### config.mk
export PLATFORM = ihp-sg13g2
export DESIGN_NAME = uart_rx
export DESIGN_NICKNAME = d
export VERILOG_FILES = /design/src/rtl/uart_rx.sv
export SDC_FILE = /design/constraint.sdc
export NUM_CORES = 1
export LEC_CHECK = 0
export CAP_MARGIN = 40
export CORE_MARGIN = 17
export CORE_UTILIZATION = 45
export CTS_BUF_LIST = sg13g2_buf_16
export CTS_CLUSTER_DIAMETER = 200
export CTS_CLUSTER_SIZE = 5
export DETAILED_ROUTE_END_ITERATION = 10
export DONT_BUFFER_PORTS = 1
export SYNTH_ARGS = -nofsm -noshare
export SYNTH_HDL_FRONTEND = slang
export SYNTH_SLANG_ARGS = --single-unit
### constraint.sdc
create_clock -name clk_i -period 1.4 [get_ports clk_i]
set_input_delay 0.07 -clock clk_i [delete_from_list [all_inputs] [get_ports clk_i]]
set_output_delay 0.07 -clock clk_i [all_outputs]
set_load 0.02 [all_outputs]
### src/rtl/uart_rx.sv
// uart_rx: 8N1 serial receiver with a fixed clocks-per-bit rate.
// The line is double-flopped, sampled at mid-bit from the start edge, and
// each byte is reported with a one-cycle valid or framing-error strobe.
//
// state | meaning
// IDLE  | line idle, waiting for rx_s to go low
// START | timing to the middle of the start bit to confirm it
// DATA  | sampling DW data bits, LSB first, one per bit period
// STOP  | sampling the stop bit, then reporting the byte or a framing error
// BREAK | stop bit was low; wait for the line to return high

module uart_rx #(
  parameter int DW           = 8,
  parameter int CLKS_PER_BIT = 16
) (
  input  logic          clk_i,
  input  logic          rst_i,
  input  logic          serial_i,
  output logic [DW-1:0] data_o,
  output logic          valid_o,
  output logic          frame_err_o,
  output logic          busy_o
);

  localparam int HALF = CLKS_PER_BIT / 2;
  localparam int CW   = $clog2(CLKS_PER_BIT);
  localparam int IW   = (DW > 1) ? $clog2(DW) : 1;

  localparam logic [CW-1:0] CNT_HALF = CW'(HALF - 1);
  localparam logic [CW-1:0] CNT_LAST = CW'(CLKS_PER_BIT - 1);
  localparam logic [IW-1:0] IDX_LAST = IW'(DW - 1);

  typedef enum logic [2:0] {
    IDLE  = 3'd0,
    START = 3'd1,
    DATA  = 3'd2,
    STOP  = 3'd3,
    BREAK = 3'd4
  } state_t;

  state_t        state;
  state_t        state_next;
  logic [1:0]    sync_q;
  logic          rx_s;
  logic [CW-1:0] cnt;
  logic [IW-1:0] idx;
  logic [DW-1:0] sh;

  assign rx_s = sync_q[1];

  // Two-flop synchronizer; resets to the idle (high) line level.
  always_ff @(posedge clk_i) begin
    if (!rst_i) sync_q <= 2'b11;
    else        sync_q <= {sync_q[0], serial_i};
  end

  // State register.
  always_ff @(posedge clk_i) begin
    if (!rst_i) state <= IDLE;
    else        state <= state_next;
  end

  // Next-state logic.
  always_comb begin
    state_next = state;
    case (state)
      IDLE:    if (!rx_s) state_next = START;
      START:   if (cnt == CNT_HALF) state_next = rx_s ? IDLE : DATA;
      DATA:    if (cnt == CNT_LAST && idx == IDX_LAST) state_next = STOP;
      STOP:    if (cnt == CNT_LAST) state_next = rx_s ? IDLE : BREAK;
      BREAK:   if (rx_s) state_next = IDLE;
      default: state_next = IDLE;
    endcase
  end

  // Busy is a pure decode of the registered state.
  always_comb begin
    busy_o = (state != IDLE);
  end

  // Bit timing, shift register and output strobes.
  always_ff @(posedge clk_i) begin
    if (!rst_i) begin
      cnt         <= '0;
      idx         <= '0;
      sh          <= '0;
      data_o      <= '0;
      valid_o     <= 1'b0;
      frame_err_o <= 1'b0;
    end else begin
      valid_o     <= 1'b0;
      frame_err_o <= 1'b0;
      case (state)
        IDLE: cnt <= '0;
        START: begin
          if (cnt == CNT_HALF) begin
            cnt <= '0;
            idx <= '0;
          end else begin
            cnt <= cnt + 1'b1;
          end
        end
        DATA: begin
          if (cnt == CNT_LAST) begin
            sh  <= {rx_s, sh[DW-1:1]};
            cnt <= '0;
            if (idx != IDX_LAST) idx <= idx + 1'b1;
          end else begin
            cnt <= cnt + 1'b1;
          end
        end
        STOP: begin
          if (cnt == CNT_LAST) begin
            cnt <= '0;
            if (rx_s) begin
              data_o  <= sh;
              valid_o <= 1'b1;
            end else begin
              frame_err_o <= 1'b1;
            end
          end else begin
            cnt <= cnt + 1'b1;
          end
        end
        BREAK:   cnt <= '0;
        default: cnt <= '0;
      endcase
    end
  end

endmodule
* Yosys cells after proc, flatten, opt, wreduce, memory -nomap -nowiden
Index checks and enable logic that the tools add are counted.
Word-level totals: flip-flop bits (word level) 30, output and inout port bits 11
Cells by class: equality and inequality tests 15, reductions and logical operators 10, multiplexer cells 17, add/subtract/negate cells 2
Operators by type and width (number):
- 2-to-1 mux 3 bit | 9
- one-hot mux 3 bit (5 select lines) | 1
- inequality test 2 bit (second input constant) | 7
- 2-to-1 mux 4 bit | 2
- one-hot mux 4 bit (2 select lines) | 1
- == test 3 x 2 -> 1 bit (second input constant) | 2
- == test 3 bit (second input constant) | 2
- one-hot mux 3 bit (2 select lines) | 1
- AND reduction 3 bit | 2
- AND reduction 5 bit | 1
- adder 4 x 1 -> 4 bit (second input constant) | 1
- == test 4 x 3 -> 1 bit (second input constant) | 1
- == test 4 bit (second input constant) | 1
- AND reduction 4 bit | 1
- adder 3 x 1 -> 3 bit (second input constant) | 1
- == test 3 x 1 -> 1 bit (second input constant) | 1
- zero test 3 bit | 1
- inequality test 3 bit (second input constant) | 1
- nonzero test 3 bit | 1
- 2-to-1 mux 1 bit | 2
- 2-to-1 mux 2 bit | 1
- AND reduction 2 bit | 1
- nonzero test 2 bit | 1
- OR reduction 2 bit | 1
- logical AND 1 bit | 1

* Longest topological paths before layout
Gate-level depths: netlist of run 1.
word-level depth 4, gate-level depth with buffers 7

* Least setup slack after synthesis of run 1
Ideal clock, no wire load.
path kind reg2reg, start point register cnt[0], end point register data_o[0], library setup time 0.121 ns, data arrival time 0.867 ns, cell stages (with the launch flop) 8, buffers on the path 2, setup slack 0.412 ns, data required time 1.279 ns, period minus slack after synthesis 0.988 ns, cell sequence dfrbpq_1 -> and3_2 -> and3_2 -> nand3_1 -> buf_4 -> buf_16 -> nand3_1 -> o21ai_1
Between the ends: cells in the longest elaborated chain, start to end 2
RTL lines:
- start, declared | line 45 | logic [CW-1:0] cnt;
- start signal, assigned | line 100 | cnt <= cnt + 1'b1;
- start signal, assigned | line 109 | cnt <= cnt + 1'b1;
- start signal, assigned | line 122 | cnt <= cnt + 1'b1;
- == test 4 bit | line 113 | if (cnt == CNT_LAST) begin
- AND reduction 3 bit (no source line)
- end signal, assigned | line 116 | data_o <= sh;
- end, declared | line 19 | output logic [DW-1:0] data_o,
Every way passes these cells. A chain may end at the register's enable or synchronous reset.

* Worst setup path after layout of run 1
start point register state[2], end point register sh[4]
Between the ends: cells in the longest elaborated chain, start to end 2
RTL lines:
- start, declared | line 41 | state_t state;
- start signal, assigned | line 60 | else state <= state_next;
- == test 3 x 2 -> 1 bit | line 93 | case (state)
- AND reduction 2 bit (no source line)
- end signal, assigned | line 105 | sh <= {rx_s, sh[DW-1:1]};
- end, declared | line 47 | logic [DW-1:0] sh;
Every way passes these cells.

==> run_results.csv, run 1 <==
group,metric,value,unit
run_status,outcome,"finished, final reports clean",
hold_path,hp-class,"in -> reg",
setup_path,crit_fanout,8,
clock_network,path_clk_slew,20,ps
global_route,grt_pass1_wl,5830,um
logic_synthesis,ys_warn_count,1,
floorplan,die-area,12000,um2
setup_path,crit_family,"simple AND/OR/NAND/NOR gates",
layout,drive_gt1_share,8.67,%
sta,fin_crit,1210,ps
sta,drv_fanout,0,
sta,relSlewSlack,92.3,%
logic_synthesis,synth.area.top_cells,"dfrbpq_1 57%, mux2_1 5.7%, nand3_1 4.2%, nand2_1 3.7%, o21ai_1 3.5%",
layout,final_util,58.2,%
logic_synthesis,dominantRegCellSynth,"dfrbpq_1",
clock_network,cts_setup_buffers,0,
floorplan,fp.dieW,110,um
sta,tightestPinTransition,193,ps
sta,hold_viol,0,
global_route,antenna_found_initial,0,
placed_design,placed_area,2690,um2
setup_path,crit_path_max_incr_delay,230,ps
placed_design,place_ws,197,ps
logic_synthesis,ys_seq_area_share,57.3,%
routing,detail_route.wl_per_cell,19.2,um
floorplan,rows,19,
logic_synthesis,ys_ff_latch,30,
layout,antenna_cells,0,
floorplan,ios,14,
clock_network,cts-root-buf,"buf_16",
clock_network,cts_inserted_buffers,9,
setup_path,critPathCaptureType,"register",
logic_synthesis,synth_common_cells,"30 x dfrbpq_1, 13 x nand2_1, 12 x nand3_1",
layout,final_area,3130,um2
sta,rsz0062_at_grt,"false",
floorplan,start_util,47.7,%
power_and_ir_drop,p_per_area,775,nW/um2
sta,hold_slack,4.55,ps
clock_network,cts_sinks,30,
floorplan,die_h,110,um
clock_network,cts_buffer_depth,2,
logic_synthesis,synth_cells,136,
setup_path,path_cells,"nand2b_2, nor2_2, and3_1, buf_2, mux2_1, and2_1",
sta,drv_slew,0,
sta,worst_slack,186,ps
placed_design,place.gp.congestion,0.452,
sta,setup_violations,0,
clock_network,cts_max_level,3,
power_and_ir_drop,leakagePower,163,nW
setup_path,cp_data_arrival_time,1260,ps
floorplan,taps,0,
setup_path,cp_slowest_cell,"dfrbpq_1",
clock_network,cts_hold_buf,1,
sta,timing.final.crit_share,86.7,%
sta,fmax,824,MHz
setup_path,crit_type,"reg -> reg",
setup_path,cp.required,1440,ps
layout,n_fill_cell,270,
setup_path,critPathLaunchType,"register",
sta,fin_setup_tns,0,ps
logic_synthesis,syn_area_per_cell,18.9,um2
routing,first_pass_iters,4,
clock_network,cts_tree,"built",
layout,syn_to_final_growth,21.9,%
global_route,grt_usage,4.48,%
logic_synthesis,syn_area,2570,um2
logic_synthesis,yosysMostFrequentCell,"dfrbpq_1",
sta,skew,2.04,ps
clock_network,cts-resized-gates,0,
placed_design,dp_hpwl,2390,um
floorplan,core_area,5380,um2
routing,drc,0,
power_and_ir_drop,peakVddDrop,3.72,mV
global_route,grt_overflow,0,
routing,routed_via_density,5.53,
global_route,grt_pass1_vias,1015,
job,maxCapViolations,0,
global_route,grt_max_degree,33,
placed_design,numPortBuffers,0,
routing,wirelength,3320,um
routing,drt_iter0_drc,51,
logic_synthesis,synth_top_area_share,57.3,%
logic_synthesis,ys_types,31,
routing,ant_nets,0,
layout,nNetsFinal,176,
clock_network,clk_latency,160,ps
setup_path,timing.critical_path.buf_inv,1,
logic_synthesis,yosys.area.top_type,"dfrbpq_1",
routing,vias,956,
[kinds of logic after synthesis]
family          count (synthesis)  synth area share [%]
compound gates                 16                  5.94
xor+xnor                        2                  1.13
buf+inv                         9                  4.88
flops                          30                  57.3
mux                             8                  5.66
other cells                     1                 0.283
simple gates                   70                  24.8
[path summary, 6_finish.rpt]
path | from | cells past startpoint | endpoint | slack [ps]
worst max register to register | state[2]$_SDFFE_PN0P_ | 6 | sh[4]$_SDFFE_PN0P_ | 190
worst min register to register | sync_q[0]$_SDFF_PN1_ | 1 | sync_q[1]$_SDFF_PN1_ | 270
worst min-delay path | rst_i | 1 | sh[3]$_SDFFE_PN0P_ | 5
worst max-delay path | state[2]$_SDFFE_PN0P_ | 6 | sh[4]$_SDFFE_PN0P_ | 190
[where the power goes]
part	internal (W)	total [W]	switching [W]
registers	0.00116	0.00117	0.00000355
clock network	0.000935	0.00124	0.000302
logic	0.00000595	0.0000207	0.0000147
total	0.00210	0.00242	0.000320
[sequential cells by signal (all words and copies together) (netlist names)]
name	cells
idx	3
frame_err_o	1
state	3
valid_o	1
cnt	4
sync_q	2
data_o	8
sh	8
[per-stage QoR]
| step | std cells | total power, W |
|---|---|---|
| after floorplan | 165 | 0.00120 |
| after global placement | 161 | 0.00119 |
| after detailed placement | 161 | 0.00119 |
| after CTS | 173 | 0.00244 |
| after global routing | 173 | 0.00249 |
| final | 173 | 0.00242 |
[cell usage in the layout (no fill, tap or decap), types with 2 or more instances in the layout]
| cell | n |
|---|---|
| dfrbpq_1 | 30 |
| tiehi | 30 |
| nand2_1 | 13 |
| nand3_1 | 12 |
| nor2_1 | 10 |
| o21ai_1 | 10 |
| and2_1 | 9 |
| buf_16 | 9 |
| mux2_1 | 8 |
| nand2b_1 | 5 |
| and3_1 | 4 |
| nor3_1 | 4 |
| inv_1 | 4 |
| nor2b_1 | 3 |
| a21oi_1 | 3 |
| and3_2 | 2 |
| or2_1 | 2 |
| a22oi_1 | 2 |
[routing by layer]
metal   routed length, um  GRT usage (%)  vias up  share of wire (%)
Metal3               1520           7.01        8                 46
Metal2               1760           11.5      417                 53
Metal1                  -              -      531                  -
Metal5                  0              0        -                  0
Metal4                 44              0        0                1.3
[worst reg2reg max path, stage by stage (launching register included)]
cell and delay [ps]:
dfrbpq_1 230, nand2b_2 170, nor2_2 90, and3_1 180, buf_2 170, mux2_1 190, and2_1 70
[area by class of cell]
class	count	area (um2)	share of cell area, %
clock inverters	2	10.9	0.348
tie cells	30	218	6.96
inverters	2	10.9	0.348
multi-input cells	96	963	30.8
clock buffers	9	408	13.1
repair buffers	4	47.2	1.51
flip-flops and latches	30	1470	47.0
Power figures use the tool's default switching activity.
==> inputs of run 2 (changes only) <==
--- a/config.mk
+++ b/config.mk
@@ -5,6 +5,7 @@
 export SDC_FILE = /design/constraint.sdc
 export NUM_CORES = 1
 export LEC_CHECK = 0
+export BUFFER_PORTS_ARGS = -buffer_cell sg13g2_buf_2
 export CAP_MARGIN = 40
 export CORE_MARGIN = 17
 export CORE_UTILIZATION = 45
@@ -12,7 +13,7 @@
 export CTS_CLUSTER_DIAMETER = 200
 export CTS_CLUSTER_SIZE = 5
 export DETAILED_ROUTE_END_ITERATION = 10
-export DONT_BUFFER_PORTS = 1
+export PLACE_DENSITY = 0.65
 export SYNTH_ARGS = -nofsm -noshare
 export SYNTH_HDL_FRONTEND = slang
 export SYNTH_SLANG_ARGS = --single-unit
==> run 2 against run 1 <==
First-iteration DRC count down 12%; hold slack better by 68 ps; critical path depth unchanged; critical path type unchanged.
==> run_results.csv, run 2 (synthesis gave the netlist of run 1 again) <==
group,metric,value,unit
sta,drv_slew,0,
routing,wl_metal4,44,um
global_route,grt_max_degree,9,
sta,fin_crit,1180,ps
clock_network,cts_max_level,3,
setup_path,crit_fanout,8,
placed_design,place_inst,180,
layout,n_fill_cell,275,
sta,timing.final.crit_share,84.3,%
sta,relSlewSlack,93.1,%
placed_design,dp_hpwl,2670,um
floorplan,core_area,5380,um2
clock_network,cts_tree,"built",
routing,first_pass_iters,4,
floorplan,fp.dieW,110,um
placed_design,placed_area,2850,um2
clock_network,cts-root-buf,"buf_16",
setup_path,crit_type,"reg -> reg",
floorplan,taps,0,
clock_network,clk_latency,160,ps
routing,ant_nets,0,
floorplan,start_util,47.7,%
clock_network,cts_hold_buf,0,
clock_network,cts-resized-gates,0,
floorplan,ios,14,
layout,top_regs,"data_o: 8 flops, sh: 8 flops, cnt: 4 flops",
layout,seq_area,1470,um2
run_status,outcome,"finished, final reports clean",
routing,detail_route.wl_per_cell,18.6,um
power_and_ir_drop,leakagePower,153,nW
setup_path,critPathLaunchType,"register",
layout,syn_to_final_growth,27.4,%
sta,fmax,847,MHz
sta,setup_violations,0,
floorplan,die-area,12000,um2
sta,hold_viol,0,
sta,fin_setup_tns,0,ps
layout,antenna_cells,0,
placed_design,numPortBuffers,13,
layout,drive_gt1_share,14.7,%
routing,routed_via_density,5.30,
setup_path,critPathCaptureType,"register",
sta,skew,2.67,ps
power_and_ir_drop,total_power,0.00244,W
setup_path,cp_data_arrival_time,1220,ps
global_route,grt_pass1_wl,5960,um
power_and_ir_drop,peakVddDrop,4.53,mV
sta,tightestPinTransition,173,ps
setup_path,crit_family,"simple AND/OR/NAND/NOR gates",
routing,drc,0,
clock_network,cts_inserted_buffers,9,
routing,route.top_layer_used,"Metal4",
floorplan,die_h,110,um
sta,drv_fanout,0,
job,maxCapViolations,0,
clock_network,path_clk_slew,20,ps
global_route,grt_pass1_vias,1057,
routing,wl_metal2,1900,um
setup_path,cp.required,1440,ps
floorplan,rows,19,
layout,nNetsFinal,194,
clock_network,cts_sinks,30,
hold_path,hp-class,"in -> reg",
routing,drt_iter0_drc,45,
setup_path,path_cells,"nand2b_2, nor2_2, and3_1, buf_2, mux2_1, and2_1",
sta,rsz0062_at_grt,"false",
routing,vias,1013,
layout,final_cells,191,
global_route,grt_usage,4.60,%
power_and_ir_drop,p_per_area,746,nW/um2
layout,final_cell_mix,"30 x dfrbpq_1, 30 x tiehi, 15 x buf_2, 13 x nand2_1, 12 x nand3_1",
global_route,grt_overflow,0,
setup_path,timing.critical_path.buf_inv,1,
clock_network,cts_setup_buffers,0,
setup_path,cp_slowest_cell,"dfrbpq_1",
placed_design,place.gp.congestion,0.469,
routing,wl_metal3,1610,um
layout,multi_input_area,963,um2
layout,final_util,60.8,%
clock_network,cts_buffer_depth,2,
layout,final_area,3270,um2
routing,wirelength,3550,um
setup_path,crit_path_max_incr_delay,210,ps
global_route,antenna_found_initial,0,
[run 2: cell count changes in the layout (fill, tap and decap cells not counted), sizes merged]
cell / before / now
buf: 12 / 31
dlygate4sd3: 1 / 0
[run 2: final cells by class]
class / count / share of cell area [%]
multi-input cells: 96 / 29.5
clock inverters: 2 / 0.333
inverters: 2 / 0.333
flip-flops and latches: 30 / 45.0
clock buffers: 9 / 12.5
repair buffers: 22 / 5.72
tie cells: 30 / 6.66
[run 2: final timing paths]
check                             start                   end  slack (ps)  depth (start not counted)
setup / recovery  state[2]$_SDFFE_PN0P_    sh[5]$_SDFFE_PN0P_         220                          6
hold / removal                 serial_i  sync_q[0]$_SDFF_PN1_          70                          2
setup reg to reg  state[2]$_SDFFE_PN0P_    sh[5]$_SDFFE_PN0P_         220                          6
hold reg to reg    sync_q[0]$_SDFF_PN1_  sync_q[1]$_SDFF_PN1_         280                          1
[run 2: where the power goes]
group          internal, W  switching, W
logic           0.00000895     0.0000228
clock network     0.000935      0.000303
registers          0.00116    0.00000354
[run 2: through the flow]
| step | setup WS, ps | hold slack (ps) |
|---|---|---|
| 2_1_floorplan | 412 | 167 |
| 3_3_place_gp | 234 | 229 |
| 3_5_place_dp | 229 | 231 |
| 4_1_cts | 216 | 64.2 |
| 5_1_grt | 127 | 79.2 |
| 6_report | 219 | 72.2 |
[run 2: layer usage]
metal	GRT usage, %	up-vias
Metal1	-	569
Metal2	11.8	432
Metal3	7.22	12
Metal4	0	0
Metal5	0	-
==> inputs of run 3 (changes only) <==
==> constraint.sdc (replaced) <==
create_clock -name clk_i -period 1.12 [get_ports clk_i]
set_input_delay 0.056 -clock clk_i [delete_from_list [all_inputs] [get_ports clk_i]]
set_output_delay 0.056 -clock clk_i [all_outputs]
set_load 0.02 [all_outputs]
==> run 3 against run 2 <==
Utilization is 0.88 points higher; power rose by 25%; sequential cell count unchanged; die area did not move; critical endpoint is now sh[3]$_SDFFE_PN0P_; largest power group unchanged; highest routed layer unchanged.
==> run_results.csv, run 3 (synthesis gave the netlist of run 1 again) <==
group,metric,value,unit
run_status,outcome,"finished, final reports clean",
layout,nNetsFinal,197,
layout,final_common_cell,"tiehi",
power_and_ir_drop,leakagePower,148,nW
global_route,grt_usage,4.56,%
sta,hold_viol,0,
routing,drt_iter0_drc,48,
clock_network,cts-resized-gates,0,
global_route,grt_pass1_wl,5980,um
setup_path,crit_fanout,8,
sta,timing.final.crit_share,91.7,%
sta,hold_slack,64.7,ps
hold_path,hp-class,"in -> reg",
placed_design,place.gp.congestion,0.466,
layout,antenna_cells,0,
floorplan,die_h,110,um
layout,n_fill_cell,287,
layout,final_cells,194,
sta,fmax,974,MHz
routing,ant_nets,0,
routing,wirelength,3500,um
power_and_ir_drop,power.share.switching,13.7,%
clock_network,clk_latency,160,ps
power_and_ir_drop,combPwrFrac,1.3,%
sta,drv_fanout,0,
sta,fin_crit,1030,ps
power_and_ir_drop,p_per_area,921,nW/um2
clock_network,cts_inserted_buffers,9,
layout,syn_to_final_growth,29.2,%
routing,routed_via_density,5.15,
sta,drv_slew,0,
setup_path,critPathCaptureType,"register",
clock_network,cts-root-buf,"buf_16",
clock_network,cts_buffer_depth,2,
setup_path,critPathLaunchType,"register",
routing,drc,0,
clock_network,cts_max_level,3,
power_and_ir_drop,power_switching,0.000417,W
setup_path,crit_type,"reg -> reg",
clock_network,cts_sinks,30,
clock_network,cts_setup_buffers,0,
power_and_ir_drop,peakVddDrop,5.09,mV
sta,setup_violations,0,
sta,rsz0062_at_grt,"false",
layout,top_regs,"data_o: 8 flops, sh: 8 flops, cnt: 4 flops",
global_route,use_metal4,0,%
sta,relSlewSlack,93.8,%
routing,detail_route.wl_per_cell,18.1,um
global_route,grt_util_metal3,7.31,%
global_route,grt_overflow,0,
global_route,grt_most_used_layer,"Metal2",
floorplan,ios,14,
placed_design,numPortBuffers,13,
floorplan,start_util,47.7,%
floorplan,fp.dieW,110,um
global_route,grtUsagemetal2,11.5,%
global_route,grt_pass1_vias,1060,
placed_design,placed_area,2880,um2
placed_design,place_inst,183,
routing,first_pass_iters,4,
sta,skew,1.83,ps
power_and_ir_drop,p_clk_share,50.9,%
setup_path,cp_data_arrival_time,1070,ps
floorplan,taps,0,
clock_network,cts_tree,"built",
sta,tightestPinTransition,156,ps
routing,vias,1000,
sta,fin_setup_tns,0,ps
clock_network,cts_hold_buf,0,
floorplan,rows,19,
setup_path,cp.required,1160,ps
layout,final_util,61.6,%
global_route,grt_max_degree,9,
clock_network,path_clk_slew,20,ps
floorplan,core_area,5380,um2
layout,final_area,3310,um2
layout,drive_gt1_share,17.5,%
floorplan,die-area,12000,um2
power_and_ir_drop,seqPwrFrac,47.8,%
layout,final_cell_mix,"30 x tiehi, 28 x dfrbpq_1, 16 x buf_2, 13 x nand2_1, 12 x nand3_1",
job,maxCapViolations,0,
global_route,antenna_found_initial,0,
power_and_ir_drop,intPower,0.00263,W
placed_design,dp_hpwl,2700,um
==> run 3: cell types whose count changed in the layout (fill, tap and decap cells not counted) <==
| cell | before | now |
|---|---|---|
| and3_2 | 2 | 3 |
| dfrbpq_2 | 0 | 2 |
| and3_1 | 4 | 3 |
| nor2b_1 | 3 | 2 |
| buf_2 | 15 | 16 |
| buf_1 | 7 | 8 |
| nor2b_2 | 0 | 1 |
| dfrbpq_1 | 30 | 28 |
| buf_8 | 0 | 1 |
==> run 3: final timing paths <==
kind,end,slack [ps],depth (start not counted),from
setup / recovery,sh[3]$_SDFFE_PN0P_,90,6,state[2]$_SDFFE_PN0P_
hold / removal,sync_q[0]$_SDFF_PN1_,60,2,serial_i
setup reg to reg,sh[3]$_SDFFE_PN0P_,90,6,state[2]$_SDFFE_PN0P_
hold reg to reg,sync_q[1]$_SDFF_PN1_,270,1,sync_q[0]$_SDFF_PN1_
==> run 3: routing by layer <==
metal	share of wire, %	routed length [um]
Metal3	44	1560
Metal5	0	0
Metal4	0.43	15
Metal2	55	1930
==> run 3: per-stage QoR <==
stage          total power, W  setup slack (ps)
4_1_cts               0.00307              50.0
5_1_grt               0.00313              18.9
6_report              0.00305              93.3
3_3_place_gp          0.00151              79.8
2_1_floorplan         0.00150               132
3_5_place_dp          0.00151              57.2
==> run 3: power groups by stage <==
stage | Clock, W | Combinational [W] | Sequential [W]
after floorplan | 0 | 0.0000292 | 0.00147
after global placement | 0 | 0.0000385 | 0.00147
after detailed placement | 0 | 0.0000391 | 0.00147
after CTS | 0.00157 | 0.0000393 | 0.00146
after global routing | 0.00162 | 0.0000466 | 0.00146
final | 0.00155 | 0.0000404 | 0.00146
==> run 3: worst max-delay path, stage by stage (launching register included) <==
cell	delay [ps]
dfrbpq_1	170
nand2b_2	130
nor2_2	90
and3_2	180
buf_8	100
mux2_1	160
and2_1	80
==> run 3: cell type report <==
class	instances	area, um2	area share (%)
clock buffer	9	408	12.3
clock inverter	2	10.9	0.328
inverter	2	10.9	0.328
multi-input combinational	96	967	29.2
sequential	30	1470	44.4
tie	30	218	6.57
timing repair buffer	25	227	6.84
